===== config.mk =====
export PLATFORM = asap7
export DESIGN_NAME = arb2_mux64_ctrl
export DESIGN_NICKNAME = d
export VERILOG_FILES = /design/src/rtl/arb2_mux64_ctrl_pkg.sv /design/src/rtl/arb2_mux64_ctrl_mux.sv /design/src/rtl/arb2_mux64_ctrl.sv
export SDC_FILE = /design/constraint.sdc
export NUM_CORES = 1
export LEC_CHECK = 0
export ABC_AREA = 1
export ABC_CLOCK_PERIOD_IN_PS = 245
export BUFFER_PORTS_ARGS = -buffer_cell BUFx2_ASAP7_75t_R
export CORE_UTILIZATION = 50
export CORNER = BC
export DETAILED_ROUTE_END_ITERATION = 8
export PLACE_DENSITY_LB_ADDON = 0.15
export SYNTH_ARGS = -nofsm -noshare
export SYNTH_HDL_FRONTEND = slang
export SYNTH_SLANG_ARGS = --single-unit

===== constraint.sdc =====
# times in ps, capacitances in fF
create_clock -name clk -period 245 [get_ports clk]
set_input_delay 73.5 -clock clk [delete_from_list [all_inputs] [get_ports clk]]
set_output_delay 73.5 -clock clk [all_outputs]
set_load 1 [all_outputs]

===== src/rtl/arb2_mux64_ctrl_pkg.sv =====
`default_nettype none
// ============================================================================
// Module   : arb2_pkg
// Purpose  : Shared types and helpers for the two-source round-robin
//            arbiter / 64-bit mux sequencer (arb2_mux64_ctrl).
//            - state_t : FSM state encoding (IDLE, GRANT0, GRANT1)
//            - cnt_width() : beat counter width for a given MAX_BURST
// Revision : 1.0  initial release
// ============================================================================
package arb2_pkg;

    localparam logic [1:0] ST_IDLE   = 2'd0;
    localparam logic [1:0] ST_GRANT0 = 2'd1;
    localparam logic [1:0] ST_GRANT1 = 2'd2;

    typedef enum logic [1:0] {
        IDLE   = ST_IDLE,
        GRANT0 = ST_GRANT0,
        GRANT1 = ST_GRANT1
    } state_t;

    // Counter must hold values 0..MAX_BURST inclusive.
    function automatic int cnt_width(input int max_burst);
        return $clog2(max_burst + 1);
    endfunction

endpackage : arb2_pkg
`default_nettype wire


===== src/rtl/arb2_mux64_ctrl_mux.sv =====
`default_nettype none
// ============================================================================
// Module   : mux2t1_64
// Purpose  : Plain 2:1 data mux selecting between the two source buses.
// Ports    : sel (0 = a, 1 = b), a, b : WIDTH-bit inputs, y : WIDTH-bit output
// Revision : 1.0  initial release
// ============================================================================
module mux2t1_64 #(
    parameter int WIDTH = 64
) (
    input  logic             sel,
    input  logic [WIDTH-1:0] a,
    input  logic [WIDTH-1:0] b,
    output logic [WIDTH-1:0] y
);

    assign y = sel ? b : a;

endmodule : mux2t1_64
`default_nettype wire


===== src/rtl/arb2_mux64_ctrl.sv =====
`default_nettype none
// ============================================================================
// Module   : arb2_mux64_ctrl
// Purpose  : Round-robin arbiter and sequencer for a shared 64-bit 2:1 mux.
//            Grants bursts of up to MAX_BURST beats to src0/src1 and registers
//            each accepted beat into a one-entry valid/ready output buffer.
// Ports    : clk, rst_n (async active-low)
//            s0_valid/s0_data/s0_last -> s0_ready   source 0 beat interface
//            s1_valid/s1_data/s1_last -> s1_ready   source 1 beat interface
//            m_valid/m_data/m_src/m_last <- m_ready downstream buffer output
//            sel  : registered mux select, busy : high while a grant is open
// Revision : 1.0  initial release
// ============================================================================
module arb2_mux64_ctrl
    import arb2_pkg::*;
#(
    parameter int WIDTH     = 64,
    parameter int MAX_BURST = 4,
    parameter bit RR_INIT   = 1'b0
) (
    input  logic             clk,
    input  logic             rst_n,
    input  logic             s0_valid,
    input  logic [WIDTH-1:0] s0_data,
    input  logic             s0_last,
    output logic             s0_ready,
    input  logic             s1_valid,
    input  logic [WIDTH-1:0] s1_data,
    input  logic             s1_last,
    output logic             s1_ready,
    output logic             m_valid,
    output logic [WIDTH-1:0] m_data,
    output logic             m_src,
    output logic             m_last,
    input  logic             m_ready,
    output logic             sel,
    output logic             busy
);

    localparam int              CNT_W    = cnt_width(MAX_BURST);
    localparam logic [CNT_W-1:0] LAST_CNT = CNT_W'(MAX_BURST - 1);

    state_t           state;
    state_t           state_nxt;
    logic             rr_ptr;
    logic [CNT_W-1:0] beat_cnt;
    logic [WIDTH-1:0] mux_data;

    logic grant_src;   // source owning the current grant
    logic cur_valid;
    logic cur_last;
    logic slot_free;   // buffer empty or draining this cycle
    logic accept;
    logic beat_last;
    logic win;

    mux2t1_64 #(
        .WIDTH (WIDTH)
    ) u_mux (
        .sel (sel),
        .a   (s0_data),
        .b   (s1_data),
        .y   (mux_data)
    );

    assign grant_src = (state == GRANT1);
    assign cur_valid = grant_src ? s1_valid : s0_valid;
    assign cur_last  = grant_src ? s1_last  : s0_last;
    assign slot_free = !m_valid || m_ready;
    assign accept    = (state != IDLE) && cur_valid && slot_free;
    assign beat_last = cur_last || (beat_cnt == LAST_CNT);
    // Pointer only matters on a tie; otherwise the lone requester wins.
    assign win       = (s0_valid && s1_valid) ? rr_ptr : s1_valid;

    always_ff @(posedge clk or negedge rst_n) begin
        if (!rst_n) begin
            state <= IDLE;
        end else begin
            state <= state_nxt;
        end
    end

    always_comb begin
        state_nxt = state;
        s0_ready  = 1'b0;
        s1_ready  = 1'b0;
        busy      = 1'b0;
        case (state)
            IDLE: begin
                if (s0_valid || s1_valid) begin
                    state_nxt = win ? GRANT1 : GRANT0;
                end
            end
            GRANT0: begin
                busy     = 1'b1;
                s0_ready = slot_free;
                if (accept && beat_last) begin
                    state_nxt = IDLE;
                end
            end
            GRANT1: begin
                busy     = 1'b1;
                s1_ready = slot_free;
                if (accept && beat_last) begin
                    state_nxt = IDLE;
                end
            end
            default: begin
                state_nxt = IDLE;
            end
        endcase
    end

    // Arbitration bookkeeping and the one-entry output buffer.
    always_ff @(posedge clk or negedge rst_n) begin
        if (!rst_n) begin
            rr_ptr   <= RR_INIT;
            sel      <= 1'b0;
            beat_cnt <= '0;
            m_valid  <= 1'b0;
            m_data   <= '0;
            m_src    <= 1'b0;
            m_last   <= 1'b0;
        end else begin
            if (state == IDLE && (s0_valid || s1_valid)) begin
                sel      <= win;
                beat_cnt <= '0;
            end
            if (accept) begin
                // A new beat replaces a draining one, giving 1 beat/clk.
                m_valid  <= 1'b1;
                m_data   <= mux_data;
                m_src    <= grant_src;
                m_last   <= beat_last;
                beat_cnt <= beat_cnt + 1'b1;
                if (beat_last) begin
                    rr_ptr <= ~grant_src;
                end
            end else if (m_ready) begin
                m_valid <= 1'b0;
            end
        end
    end

endmodule : arb2_mux64_ctrl
`default_nettype wire


===== asap7_excerpts/config.mk =====
# From asap7/config.mk (excerpt)
# The design's config.mk overrides what is set with ?=.
export DONT_USE_CELLS          = *x1p*_ASAP7* *xp*_ASAP7*
export DONT_USE_CELLS          += SDF* ICG*
export IO_PLACER_H             ?= M4
export IO_PLACER_V             ?= M5
export PLACE_DENSITY ?= 0.60
export MIN_ROUTING_LAYER       ?= M2
export MIN_CLK_ROUTING_LAYER   ?= M4
export MAX_ROUTING_LAYER       ?= M7

===== asap7_excerpts/tech.lef =====
# From asap7/lef/asap7_tech_1x_201209.lef (excerpt)
LAYER M2
  TYPE ROUTING ;
  DIRECTION HORIZONTAL ;
  WIDTH 0.018 ;
  PITCH 0.045 0.036 ;
END M2
LAYER M3
  TYPE ROUTING ;
  DIRECTION VERTICAL ;
  PITCH 0.036 ;
  WIDTH 0.018 ;
END M3
LAYER M4
  TYPE ROUTING ;
  DIRECTION HORIZONTAL ;
  PITCH 0.048 ;
  WIDTH 0.024 ;
END M4
LAYER M5
  TYPE ROUTING ;
  DIRECTION VERTICAL ;
  PITCH 0.048 ;
  WIDTH 0.024 ;
END M5
LAYER M6
  TYPE ROUTING ;
  DIRECTION HORIZONTAL ;
  PITCH 0.064 ;
  WIDTH 0.032 ;
END M6
LAYER M7
  TYPE ROUTING ;
  DIRECTION VERTICAL ;
  PITCH 0.064 ;
  WIDTH 0.032 ;
  TYPE ROUTING ;
  DIRECTION VERTICAL ;
END M7
# From asap7/lef/asap7sc7p5t_28_R_1x_220121a.lef (excerpt)
SITE asap7sc7p5t
  CLASS CORE ;
  SIZE 0.054 BY 0.270 ;
END asap7sc7p5t

===== asap7_excerpts/setRC.tcl =====
# From asap7/setRC.tcl (excerpt)
# kohm/um and fF/um, for estimates until the routed wires are extracted.
set_layer_rc -layer M2 -resistance 4.62311E-02 -capacitance 1.84542E-01
set_layer_rc -layer M3 -resistance 3.63251E-02 -capacitance 1.53955E-01
set_layer_rc -layer M4 -resistance 2.03083E-02 -capacitance 1.89434E-01
set_layer_rc -layer M5 -resistance 1.93005E-02 -capacitance 1.71593E-01
set_layer_rc -layer M6 -resistance 1.18619E-02 -capacitance 1.76146E-01
set_layer_rc -layer M7 -resistance 1.25311E-02 -capacitance 1.47030E-01
set_wire_rc -signal -resistance 3.23151E-02 -capacitance 1.73323E-01
set_wire_rc -clock -resistance 5.13971E-02 -capacitance 1.44549E-01

===== asap7_excerpts/cells.lib =====
/* Parts of the Liberty data used for synthesis and timing (excerpt, values as in the source). It
   holds, for a selection of cell families, the type with the most total area after synthesis of run
   1. It also covers part of the worst setup path after layout of run 1. Some of that path's arcs
   have their delay table, with only the index points near the path's slews and loads. Further
   tables are examples, with their first few index points only. Units and nominal conditions, the
   same in each file, are given once. Everything else is left out. */
/* asap7/lib/NLDM/asap7sc7p5t_AO_RVT_FF_nldm_211120.lib.gz */
library (asap7sc7p5t_AO_RVT_FF_nldm_211120) {
  delay_model : table_lookup;
  capacitive_load_unit (1,ff);
  leakage_power_unit : "1pW";
  time_unit : "1ps";
  voltage_unit : "1V";
  nom_temperature : 0;
  nom_voltage : 0.77;
  operating_conditions (PVT_0P77V_0C) {
    process : 1;
    temperature : 0;
    voltage : 0.77;
  }
  cell (AO21x2_ASAP7_75t_R) {
    area : 0.10206;
    leakage_power () {
      value : 117.924;
    }
    pin (Y) {
      direction : output;
      function : "(A1 * A2) + (B)";
    }
    pin (A1) {
      direction : input;
      capacitance : 0.619635;
    }
    pin (A2) {
      direction : input;
      capacitance : 0.635558;
    }
    pin (B) {
      direction : input;
      capacitance : 0.635811;
    }
  }
}
/* asap7/lib/NLDM/asap7sc7p5t_INVBUF_RVT_FF_nldm_220122.lib.gz */
library (asap7sc7p5t_INVBUF_RVT_FF_nldm_211120) {
  lu_table_template (delay_template_7x7_x1) {
    variable_1 : input_net_transition;
    variable_2 : total_output_net_capacitance;
  }
  cell (BUFx2_ASAP7_75t_R) {
    area : 0.0729;
    pin (Y) {
      direction : output;
      function : "A";
      timing () {
        related_pin : "A";
        timing_sense : positive_unate;
        timing_type : combinational;
        cell_fall (delay_template_7x7_x1) {
          index_1 ("5, 10, 20");
          index_2 ("1.44, 2.88, 5.76");
          values ( \
            "13.3951, 15.6055, 19.421", \
            "15.033, 17.2451, 21.0313", \
            "18.1586, 20.3794, 24.1683" \
          );
        }
      }
    }
    pin (A) {
      direction : input;
      capacitance : 0.577042;
    }
  }
  cell (INVx1_ASAP7_75t_R) {
    area : 0.04374;
    pin (Y) {
      direction : output;
      function : "!A";
      timing () {
        related_pin : "A";
        timing_sense : negative_unate;
        timing_type : combinational;
        cell_fall (delay_template_7x7_x1) {
          index_1 ("10, 20, 40");
          index_2 ("1.44, 2.88");
          values ( \
            "7.93671, 11.3697", \
            "10.1602, 14.3589", \
            "13.0167, 18.6943" \
          );
        }
      }
    }
    pin (A) {
      direction : input;
      capacitance : 0.683716;
    }
  }
  cell (INVx4_ASAP7_75t_R) {
    area : 0.08748;
    pin (Y) {
      direction : output;
      function : "!A";
      timing () {
        related_pin : "A";
        timing_sense : negative_unate;
        timing_type : combinational;
        cell_fall (delay_template_7x7_x1) {
          index_1 ("20, 40");
          index_2 ("2.88, 5.76");
          values ( \
            "7.1301, 9.94438", \
            "8.92144, 12.7233" \
          );
        }
      }
    }
    pin (A) {
      direction : input;
      capacitance : 2.5933;
    }
  }
}
/* asap7/lib/NLDM/asap7sc7p5t_SIMPLE_RVT_FF_nldm_211120.lib.gz */
library (asap7sc7p5t_SIMPLE_RVT_FF_nldm_250407) {
  lu_table_template (delay_template_7x7) {
    variable_1 : input_net_transition;
    variable_2 : total_output_net_capacitance;
  }
  cell (AND2x2_ASAP7_75t_R) {
    area : 0.08748;
    cell_leakage_power : 91.3895;
    leakage_power () {
      value : 91.3895;
    }
    pin (Y) {
      direction : output;
      function : "(A * B)";
    }
    pin (A) {
      direction : input;
      capacitance : 0.565527;
    }
    pin (B) {
      direction : input;
      capacitance : 0.577011;
    }
  }
  cell (NAND2x2_ASAP7_75t_R) {
    area : 0.1458;
    pin (Y) {
      direction : output;
      function : "(!A) + (!B)";
      timing () {
        related_pin : "A";
        timing_sense : negative_unate;
        timing_type : combinational;
        cell_rise (delay_template_7x7) {
          index_1 ("10, 20, 40");
          index_2 ("1.44, 2.88");
          values ( \
            "9.34862, 11.3785", \
            "12.2252, 14.6549", \
            "16.3774, 19.5022" \
          );
        }
      }
    }
    pin (A) {
      direction : input;
      capacitance : 2.09909;
    }
    pin (B) {
      direction : input;
      capacitance : 2.22176;
    }
  }
  cell (OR2x2_ASAP7_75t_R) {
    area : 0.08748;
    pin (Y) {
      direction : output;
      function : "(A) + (B)";
      timing () {
        related_pin : "B";
        timing_sense : positive_unate;
        timing_type : combinational;
        cell_fall (delay_template_7x7) {
          index_1 ("5, 10, 20, 40");
          index_2 ("1.44, 2.88");
          values ( \
            "16.225, 18.6723", \
            "17.7157, 20.1673", \
            "20.7449, 23.1828", \
            "25.3558, 27.8826" \
          );
        }
      }
    }
    pin (A) {
      direction : input;
      capacitance : 0.574119;
    }
    pin (B) {
      direction : input;
      capacitance : 0.572042;
    }
  }
}
/* asap7/lib/NLDM/asap7sc7p5t_SEQ_RVT_FF_nldm_220123.lib */
library (asap7sc7p5t_SEQ_RVT_FF_nldm_220123) {
  lu_table_template (delay_template_7x7) {
    variable_1 : input_net_transition;
    variable_2 : total_output_net_capacitance;
  }
  power_lut_template (passive_power_template_7x1) {
    variable_1 : input_transition_time;
  }
  cell (DFFASRHQNx1_ASAP7_75t_R) {
    area : 0.37908;
    leakage_power () {
      value : 190.671;
    }
    pin (QN) {
      direction : output;
      function : "IQN";
      timing () {
        related_pin : "CLK";
        timing_sense : non_unate;
        timing_type : rising_edge;
        cell_rise (delay_template_7x7) {
          index_1 ("10, 20");
          index_2 ("2.88, 5.76");
          values ( \
            "47.8334, 57.5094", \
            "50.5411, 60.2201" \
          );
        }
      }
    }
    pin (CLK) {
      direction : input;
      capacitance : 0.503152;
      internal_power () {
        when : "(!D * !RESETN * !SETN * !QN)";
        rise_power (passive_power_template_7x1) {
          index_1 ("5, 10");
          values ( \
            "0.3345, 0.32966" \
          );
        }
      }
    }
    pin (D) {
      direction : input;
      capacitance : 0.623429;
    }
    pin (RESETN) {
      direction : input;
      capacitance : 0.802909;
    }
    pin (SETN) {
      direction : input;
      capacitance : 1.16446;
    }
    ff (IQN,IQNN) {
      clear : "!SETN";
      clocked_on : "CLK";
      next_state : "!D";
      preset : "!RESETN";
    }
  }
}

### Word-level counts from Yosys, hierarchy flattened

Cells that the tools add are included.
W data, S select, Z words.

| storage, ports and cells | value |
|---|---|
| flip-flop bits (word level) | 74 |
| input port bits | 135 |
| logic and storage cells | 46 |
| output and inout bits | 71 |

| cells by class | value |
|---|---|
| bitwise gates (word level) | 1 |
| $add $sub $neg | 1 |
| multiplexer cells | 15 |
| reductions and logical operators | 16 |
| equal/unequal tests | 5 |

Operators with widths:

| operator | count |
|---|---|
| $mux W64 | 1 |
| $mux W1 | 8 |
| $mux W2 | 3 |
| $mux W3 | 2 |
| $reduce_bool A2 Y1 | 3 |
| $logic_and A1 B1 Y1 | 5 |
| $pmux W2 S2 | 1 |
| $reduce_and A2 Y1 | 2 |
| $add A3 B1 Y3 const B | 1 |
| $eq A3 B2 Y1 const B | 1 |
| $logic_or A1 B1 Y1 | 3 |
| $eq A2 B1 Y1 const B | 1 |
| $eq A2 B2 Y1 const B | 1 |
| $logic_not A2 Y1 | 1 |
| $ne A2 B1 Y1 const B | 1 |
| $ne A2 B2 Y1 const B | 1 |
| $reduce_or A2 Y1 | 1 |
| $logic_not A1 Y1 | 1 |
| $not A1 Y1 | 1 |

### Logic depth before layout (Yosys ltp)

Gate-level depths: netlist of run 1.

| logic depth | value |
|---|---|
| depth in word-level cells | 7 |
| depth in mapped cells | 9 |
| mapped depth without buffers | 8 |

### By module

From an unflattened synthesis of run 1, not the netlist that was laid out.

| unflattened totals | value |
|---|---|
| cells, all modules | 551 |
| area total of the unflattened synthesis | 69.401 µm² |

By module, submodules not included:

| module | times used | sequential area each (µm²) | area each (µm²) | cells an instance |
|---|---|---|---|---|
| arb2_mux64_ctrl | 1 | 28.052 | 50.636 | 345 |
| mux2t1_64 | 1 | 0.000 | 18.764 | 206 |

### Least setup slack after synthesis of run 1

Ideal clock, no wire load.

| path | value |
|---|---|
| path kind | register -> output |
| from | register state[0] |
| to | output port busy |
| arrival | 124.6 ps |
| setup slack | 46.9 ps |
| path buffers | 1 |
| data required time | 171.5 ps |
| stages on the path, launching flop included | 5 |
| path through | DFFASRHQNx1 -> NAND2x2 -> INVx1 -> OR2x2 -> BUFx2 |

| on the way | value |
|---|---|
| word-level cells in the longest chain between the ends | 3 |
| elaborated cells between the ends (all ways) | 4 |
| those cells by class | eq/ne (2); mux (1); reduce/logical (1) |

RTL lines:

| item | line | RTL |
|---|---|---|
| from (decl) | arb2_mux64_ctrl.sv:43 | `state_t state;` |
| from (signal assigned) | arb2_mux64_ctrl.sv:79 | `state <= state_nxt;` |
| $eq A2 B2 Y1 / $eq A2 B1 Y1 (equally long branches) | arb2_mux64_ctrl.sv:88 | `case (state)` |
| $reduce_or A2 Y1 (no line) * | -- |  |
| $mux W1 * | arb2_mux64_ctrl.sv:88 |  |
| to (decl) | arb2_mux64_ctrl.sv:37 | `output logic busy` |

Every way passes the cells marked *; elsewhere a longest branch is shown, timed or not.

### Worst setup path after layout of run 1

| path | value |
|---|---|
| from | register state[1] |
| to | output port busy |

The elaborated chain is that of the path after synthesis.

### Cells and area after synthesis of run 1, for the excerpt's cell types

Cells by type:

| cell | count | total area (µm²) |
|---|---|---|
| DFFASRHQNx1 | 74 | 28.052 |
| AND2x2 | 129 | 11.285 |
| AO21x2 | 63 | 6.430 |
| INVx1 | 73 | 3.193 |
| BUFx2 | 16 | 1.166 |
| OR2x2 | 3 | 0.262 |
| NAND2x2 | 1 | 0.146 |
| INVx4 | 1 | 0.087 |
| other types (15) | 119 | 11.300 |
| total | 479 | 61.921 |

### Slew, load and delay along the final worst setup path of run 1

With extracted wires. A load is pins plus wire; the timer also models wire resistance, so a delay can differ from the table's value at that load.

| launch | value |
|---|---|
| path kind | register -> output |
| clock arrival at the launching flip-flop | 46.5 ps |

Arc by arc:

| cell | arc | edge in and out | input wire delay (ps) | input slew (ps) | output load (fF) | cell delay (ps) |
|---|---|---|---|---|---|---|
| DFFASRHQNx1 | CLK to QN | rise to rise | 0.0 | 17.3 | 3.34 | 51.3 |
| INVx4 | A to Y | rise to fall | 0.1 | 30.5 | 4.83 | 10.2 |
| NAND2x2 | A to Y | fall to rise | 0.2 | 13.6 | 1.90 | 11.0 |
| INVx1 | A to Y | rise to fall | 0.2 | 15.8 | 1.64 | 9.7 |
| OR2x2 | B to Y | fall to fall | 0.2 | 12.2 | 2.39 | 19.9 |
| BUFx2 | A to Y | fall to fall | 0.2 | 10.9 | 1.19 | 14.9 |

| at the end point | value |
|---|---|
| arrival | 164.6 ps |
| data required time | 171.5 ps |
| setup slack | 6.9 ps |

==> results of run 1 <==
power by group:
group          total [mW]  internal, mW  leakage (nW)  switching, mW
Clock               0.357         0.207          1.69          0.150
Sequential          0.823         0.741          8.33         0.0814
Combinational        1.72         0.963          34.0          0.753
synth_stat cells (2+ instances only):
cell type / instances
OR2x2: 3
INVx2: 2
NOR2x1: 7
AO21x2: 63
AND2x2: 129
BUFx3: 6
BUFx6f: 7
NAND2x1: 10
BUFx2: 16
DFFASRHQNx1: 74
INVx1: 73
AO21x1: 72
OAI21x1: 6
AND3x1: 2
worst min path at each step:
stage | from | to | cells after the start
floorplan | rr_ptr | rr_ptr | 1
global placement | rr_ptr | rr_ptr | 1
detailed placement | beat_cnt[1] | beat_cnt[1] | 1
CTS | rst_n | state[0] | 1
global route | rst_n | m_last | 1
finish | rst_n | m_last | 1
final cells by class:
cell class | count | area (um2) | share of cell area
repair buffers | 220 | 16.6 | 0.200
clock buffers | 16 | 2.06 | 0.0247
well taps | 80 | 2.33 | 0.0280
inverters | 76 | 3.40 | 0.0408
multi-input cells | 298 | 27.5 | 0.331
tie cells | 74 | 3.24 | 0.0389
flip-flops and latches | 74 | 28.1 | 0.337
kinds of logic (layout without fill, tap and decap cells):
group                     after synthesis  in the layout  share of synthesized area
buffers and inverters                 106            312                      0.103
DFF                                    74             74                      0.453
xor gates and xnor gates                1              1                    0.00259
other                                   1             74                   0.000706
AOI/OAI and AO/OA                     143            143                      0.221
and+or+nand+nor                       154            154                      0.220
registers in the layout (all words and copies together) (netlist names):
name      count
m_last        1
m_data       64
sel           1
m_src         1
m_valid       1
rr_ptr        1
beat_cnt      3
state         2
layer usage:
metal,share of wire,vias up
M7,0,-
M6,0,0
M5,0.069,0
M4,0.097,119
M3,0.47,344
M2,0.37,2570
M1,-,1955
metrics by stage:
stage | instance area, um2 | utilization
CTS | 83.2 | 0.696
global placement | 80.9 | 0.676
finish | 83.2 | 0.696
detailed placement | 80.9 | 0.676
global route | 83.2 | 0.696
floorplan | 65.1 | -
timing repair:
item / CTS / global route
resized for setup: 0 / 0
endpoints found under the hold margin: 0 / 0
hold buffers: 0 / 0
endpoints found under the setup margin: 1 / 0
setup buffers: 3 / 0
==> results.ini, run 1 <==
[outcome]
status = complete, no violations

[clocking]
cts-buffers-inserted = 9
clock_path_buffers = 2
clock_latency_ps = 46
htree_levels = 3
clk_pin_slew_worst_paths_ps = 17
cts_tree = done
clock_sinks = 74
cts-root-buf = BUFx4

[placed_design]
place_worst_setup_slack_ps = 19.5
gp_congestion = 0.542
dp_cells = 819
dpl.hpwl_um = 1130
io_buffers = 205

[setup_path]
regToRegEndpoint = beat_cnt[0]
end_kind = primary output
critPathBufInv = 3
crit_start = state[1]
startpoint_type = flip-flop
critical-path-top-delay-family = flip-flops
cp_slowest_cell = DFFASRHQNx1
worstPathRequired_ps = 172
critPathArrivalTime_ps = 165
r2r-start = state[0]
critPathMaxFanout = 4
worstPathCellList = INVx4, NAND2x2, INVx1, OR2x2, BUFx2
endpoint = busy
cp.depth = 5
r2r_cells = 9
r2r_slack_ps = 28
max_stage_delay_ps = 51
critPathKind = flip-flop to primary output

[synthesis]
yosysUniqueCellTypes = 23
ys_top_cells_by_area = DFFASRHQNx1 (45%), AND2x2 (18%), AO21x2 (10%), AO21x1 (10%), INVx1 (5.2%)
ys_ff_latch = 74
synth_top_flop_cell = DFFASRHQNx1
ys_seq_area_frac = 0.453
synth_top_cell_by_area = DFFASRHQNx1
synth_top_area_frac = 0.453
synth_warnings = 1
synthArstFlopShare = 1.00
syn_area_per_cell_um2 = 0.129
synth_cells = 479
syn_area_um2 = 61.9

[die]
num_rows = 40
pin_count = 206
die-area_um2 = 172
core_area_um2 = 120
die_height_um = 13.1
start_util = 0.518
fp.dieW_um = 13.1

[detailed_routing]
wl_m4_um = 136
routedWlPerCell_um = 1.67
m3_length_um = 652
vias = 4988
drt_pre_antenna_iters = 2
drt_iter0_markers = 74
drc_errors = 0
wl_um = 1400
postRouteAntennaNets = 0
route.layer.m2.wl_um = 515
via_per_inst = 5.95

[cells_and_area]
finalNetCount = 888
num-fill-cells = 696
instances_no_fill = 838
final_cell_mix = BUFx2 (207), AND2x2 (129), DFFASRHQNx1 (74), TIEHIx1 (74), INVx1 (73)
area_growth_syn_to_layout_pct = 34.4
final_common_cell = BUFx2
drive_gt1_frac = 0.578
diodes = 0

[pwr]
total_power_mw = 2.90
p_leak_nw = 44.0
vdd_drop_max_mv = 14.4
powerDensity_nw_per_um2 = 34800

[timing]
post-route-worst-setup-slack_ps = 6.95
period_share = 0.972
slew_headroom = 0.599
whs_ps = 36.8
report.final.slew_viol_count = 0
hold_viol = 0
tightest_slew_ps = 128
finalSetupTns_ps = 0
setup_viol = 0
min_period_ps = 238
skew_ps = 3.10
max_freq_mhz = 4200
grt_setup_unrepaired = false

[global_routing]
grt_start_max_net_pins = 56
grt-busiest-layer = M2
use_m4 = 0.0368
grt_pass1_vias = 5056
grt.overflow.total = 0
track_usage = 0.101
use_m2 = 0.214
m3_usage = 0.196
grt_pass1_wl_um = 2310

[run]
drv_cap = 0

[min_path]
worstHoldPathType = input port to asynchronous set/reset pin

(Power assumes the default switching activity.)
==> run 2, diff against run 1 <==
--- a/config.mk
+++ b/config.mk
@@ -11,7 +11,8 @@
 export CORE_UTILIZATION = 50
 export CORNER = BC
 export DETAILED_ROUTE_END_ITERATION = 8
-export PLACE_DENSITY_LB_ADDON = 0.15
+export GPL_TIMING_DRIVEN = 0
+export PLACE_DENSITY = 0.83
 export SYNTH_ARGS = -nofsm -noshare
 export SYNTH_HDL_FRONTEND = slang
 export SYNTH_SLANG_ARGS = --single-unit
==> results.ini, run 2 (synthesis gave the netlist of run 1 again) <==
[outcome]
status = complete, no violations

[timing]
post-route-worst-setup-slack_ps = 5.09  ; -1.86 ps
max_freq_mhz = 4170  ; -0.77%
min_period_ps = 240  ; +1.86 ps
period_share = 0.979  ; +0.00757
finalSetupTns_ps = 0  ; unchanged
slew_headroom = 0.199  ; -0.400
grt_setup_unrepaired = true
report.final.slew_viol_count = 0  ; unchanged
tightest_slew_ps = 256  ; +128 ps
setup_viol = 0  ; unchanged
hold_viol = 0  ; unchanged
skew_ps = 2.60  ; -0.503 ps

[setup_path]
worstPathCellList = BUFx3, NOR2x2, BUFx3, AND2x4, BUFx6f
critical-path-top-delay-family = flip-flops
crit_start = state[0]
critPathMaxFanout = 3  ; -1
critPathArrivalTime_ps = 166  ; +2 ps
critPathBufInv = 3  ; unchanged
startpoint_type = flip-flop
cp_slowest_cell = DFFASRHQNx1
cp_common_cell = BUFx3
worstPathRequired_ps = 172  ; about the same
critPathKind = flip-flop to primary output
max_stage_delay_ps = 53  ; +2 ps
r2r-start = state[1]
end_kind = primary output

[global_routing]
grt_start_max_net_pins = 75  ; +34%
track_usage = 0.105  ; +0.00477
grt.overflow.total = 0  ; unchanged
m3_usage = 0.191  ; -0.00516
grt_pass1_vias = 5180  ; +2.5%
use_m4 = 0.0447  ; +0.00791
grt-busiest-layer = M2
grt_pass1_wl_um = 2390  ; +3.5%
use_m2 = 0.224  ; +0.00939

[pwr]
p_leak_nw = 46.2  ; +4.9%
vdd_drop_max_mv = 17.4  ; +20%
powerDensity_nw_per_um2 = 35500  ; +1.8%
total_power_mw = 3.02  ; +4.3%

[cells_and_area]
final_common_cell = BUFx2
drive_gt1_frac = 0.590  ; +0.0121
reg_top3 = m_data: 64 flops, beat_cnt: 3 flops, state: 2 flops
largest_reg_flops = 64  ; unchanged
final_cell_mix = BUFx2 (219), AND2x2 (128), DFFASRHQNx1 (74), TIEHIx1 (74)
multi_input_area_um2 = 27.6  ; +0.21%
finalNetCount = 909  ; +2.4%
top_register = m_data
post-route-util = 0.713  ; +0.0170
diodes = 0  ; unchanged
area_growth_syn_to_layout_pct = 37.6
num-fill-cells = 669  ; -3.9%
ff_latch_area_um2 = 28.1  ; unchanged

[detailed_routing]
drc_errors = 0  ; unchanged
routedWlPerCell_um = 1.72  ; +2.8%
drt_pre_antenna_iters = 4  ; +2
postRouteAntennaNets = 0  ; unchanged
drt_iter0_markers = 134  ; +81%
vias = 5129  ; +2.8%
wl_um = 1470  ; +5.2%
via_per_inst = 5.98  ; +0.43%

[clocking]
cts-buffers-inserted = 9  ; unchanged
clk_pin_slew_worst_paths_ps = 16  ; about the same
clock_latency_ps = 46  ; about the same
htree_levels = 3  ; unchanged
clock_path_buffers = 2  ; unchanged
clock_sinks = 74  ; unchanged
cts_tree = done
cts-root-buf = BUFx4

[die]
num_rows = 40  ; unchanged
die_height_um = 13.1  ; unchanged
fp.dieW_um = 13.1  ; unchanged
pin_count = 206  ; unchanged
die-area_um2 = 172  ; unchanged
core_area_um2 = 120  ; unchanged
start_util = 0.518  ; unchanged

[placed_design]
io_buffers = 205  ; unchanged
place_worst_setup_slack_ps = 25.4  ; +5.90 ps
dpl.hpwl_um = 1170  ; +3.4%
gp_congestion = 0.545  ; +0.54%

[run]
drv_cap = 0  ; unchanged

[min_path]
min-delay-start = rr_ptr
worstHoldPathType = flip-flop to flip-flop

==> run 2: layer usage <==
layer,part of all wire,wire length (um)
M2,0.35,510
M3,0.45,661
M4,0.12,173
M5,0.088,129
M6,0,0
M7,0,0
==> run 2: path summary, 6_finish.rpt <==
| path | slack (ps) | end | cells after the start |
|---|---|---|---|
| worst max-delay path | 5 | s0_ready | 5 |
| worst min-delay path | 40 | rr_ptr | 1 |
| worst max register to register | 42 | m_data[53] | 9 |
| worst min register to register | 40 | rr_ptr | 1 |
| max in group asynchronous | 121 | m_data[13] | 1 |
| min in group asynchronous | 67 | m_data[43] | 1 |
==> run 2: area by class of cell <==
class / count / share of cell area
sequential: 74 / 0.329
multi-input combinational: 298 / 0.324
timing repair buffer: 212 / 0.183
inverter: 76 / 0.0400
tie: 74 / 0.0380
buffer: 29 / 0.0340
tap: 80 / 0.0274
clock buffer: 15 / 0.0245
==> run 2: report_power, final <==
part           switching (mW)  leakage [nW]  internal [mW]
clock                   0.151          1.75          0.215
sequential             0.0789          8.33          0.743
combinational           0.788          36.1           1.05
total                    1.02          46.2           2.00
==> run 2: metrics by stage <==
step | cell area [um2] | cells | hold WS, ps
floorplan | 65.1 | 552 | 38.6
global placement | 82.4 | 837 | 39.9
detailed placement | 82.4 | 837 | 39.9
CTS | 85.0 | 857 | 40.0
global route | 85.2 | 858 | 41.5
finish | 85.2 | 858 | 40.0
==> run 2: repair_timing <==
item	CTS	global route
setup buffers	6	1
resized for setup	2	3
endpoints found under the setup margin	1	1
hold buffers	0	0
pin swaps	1	0
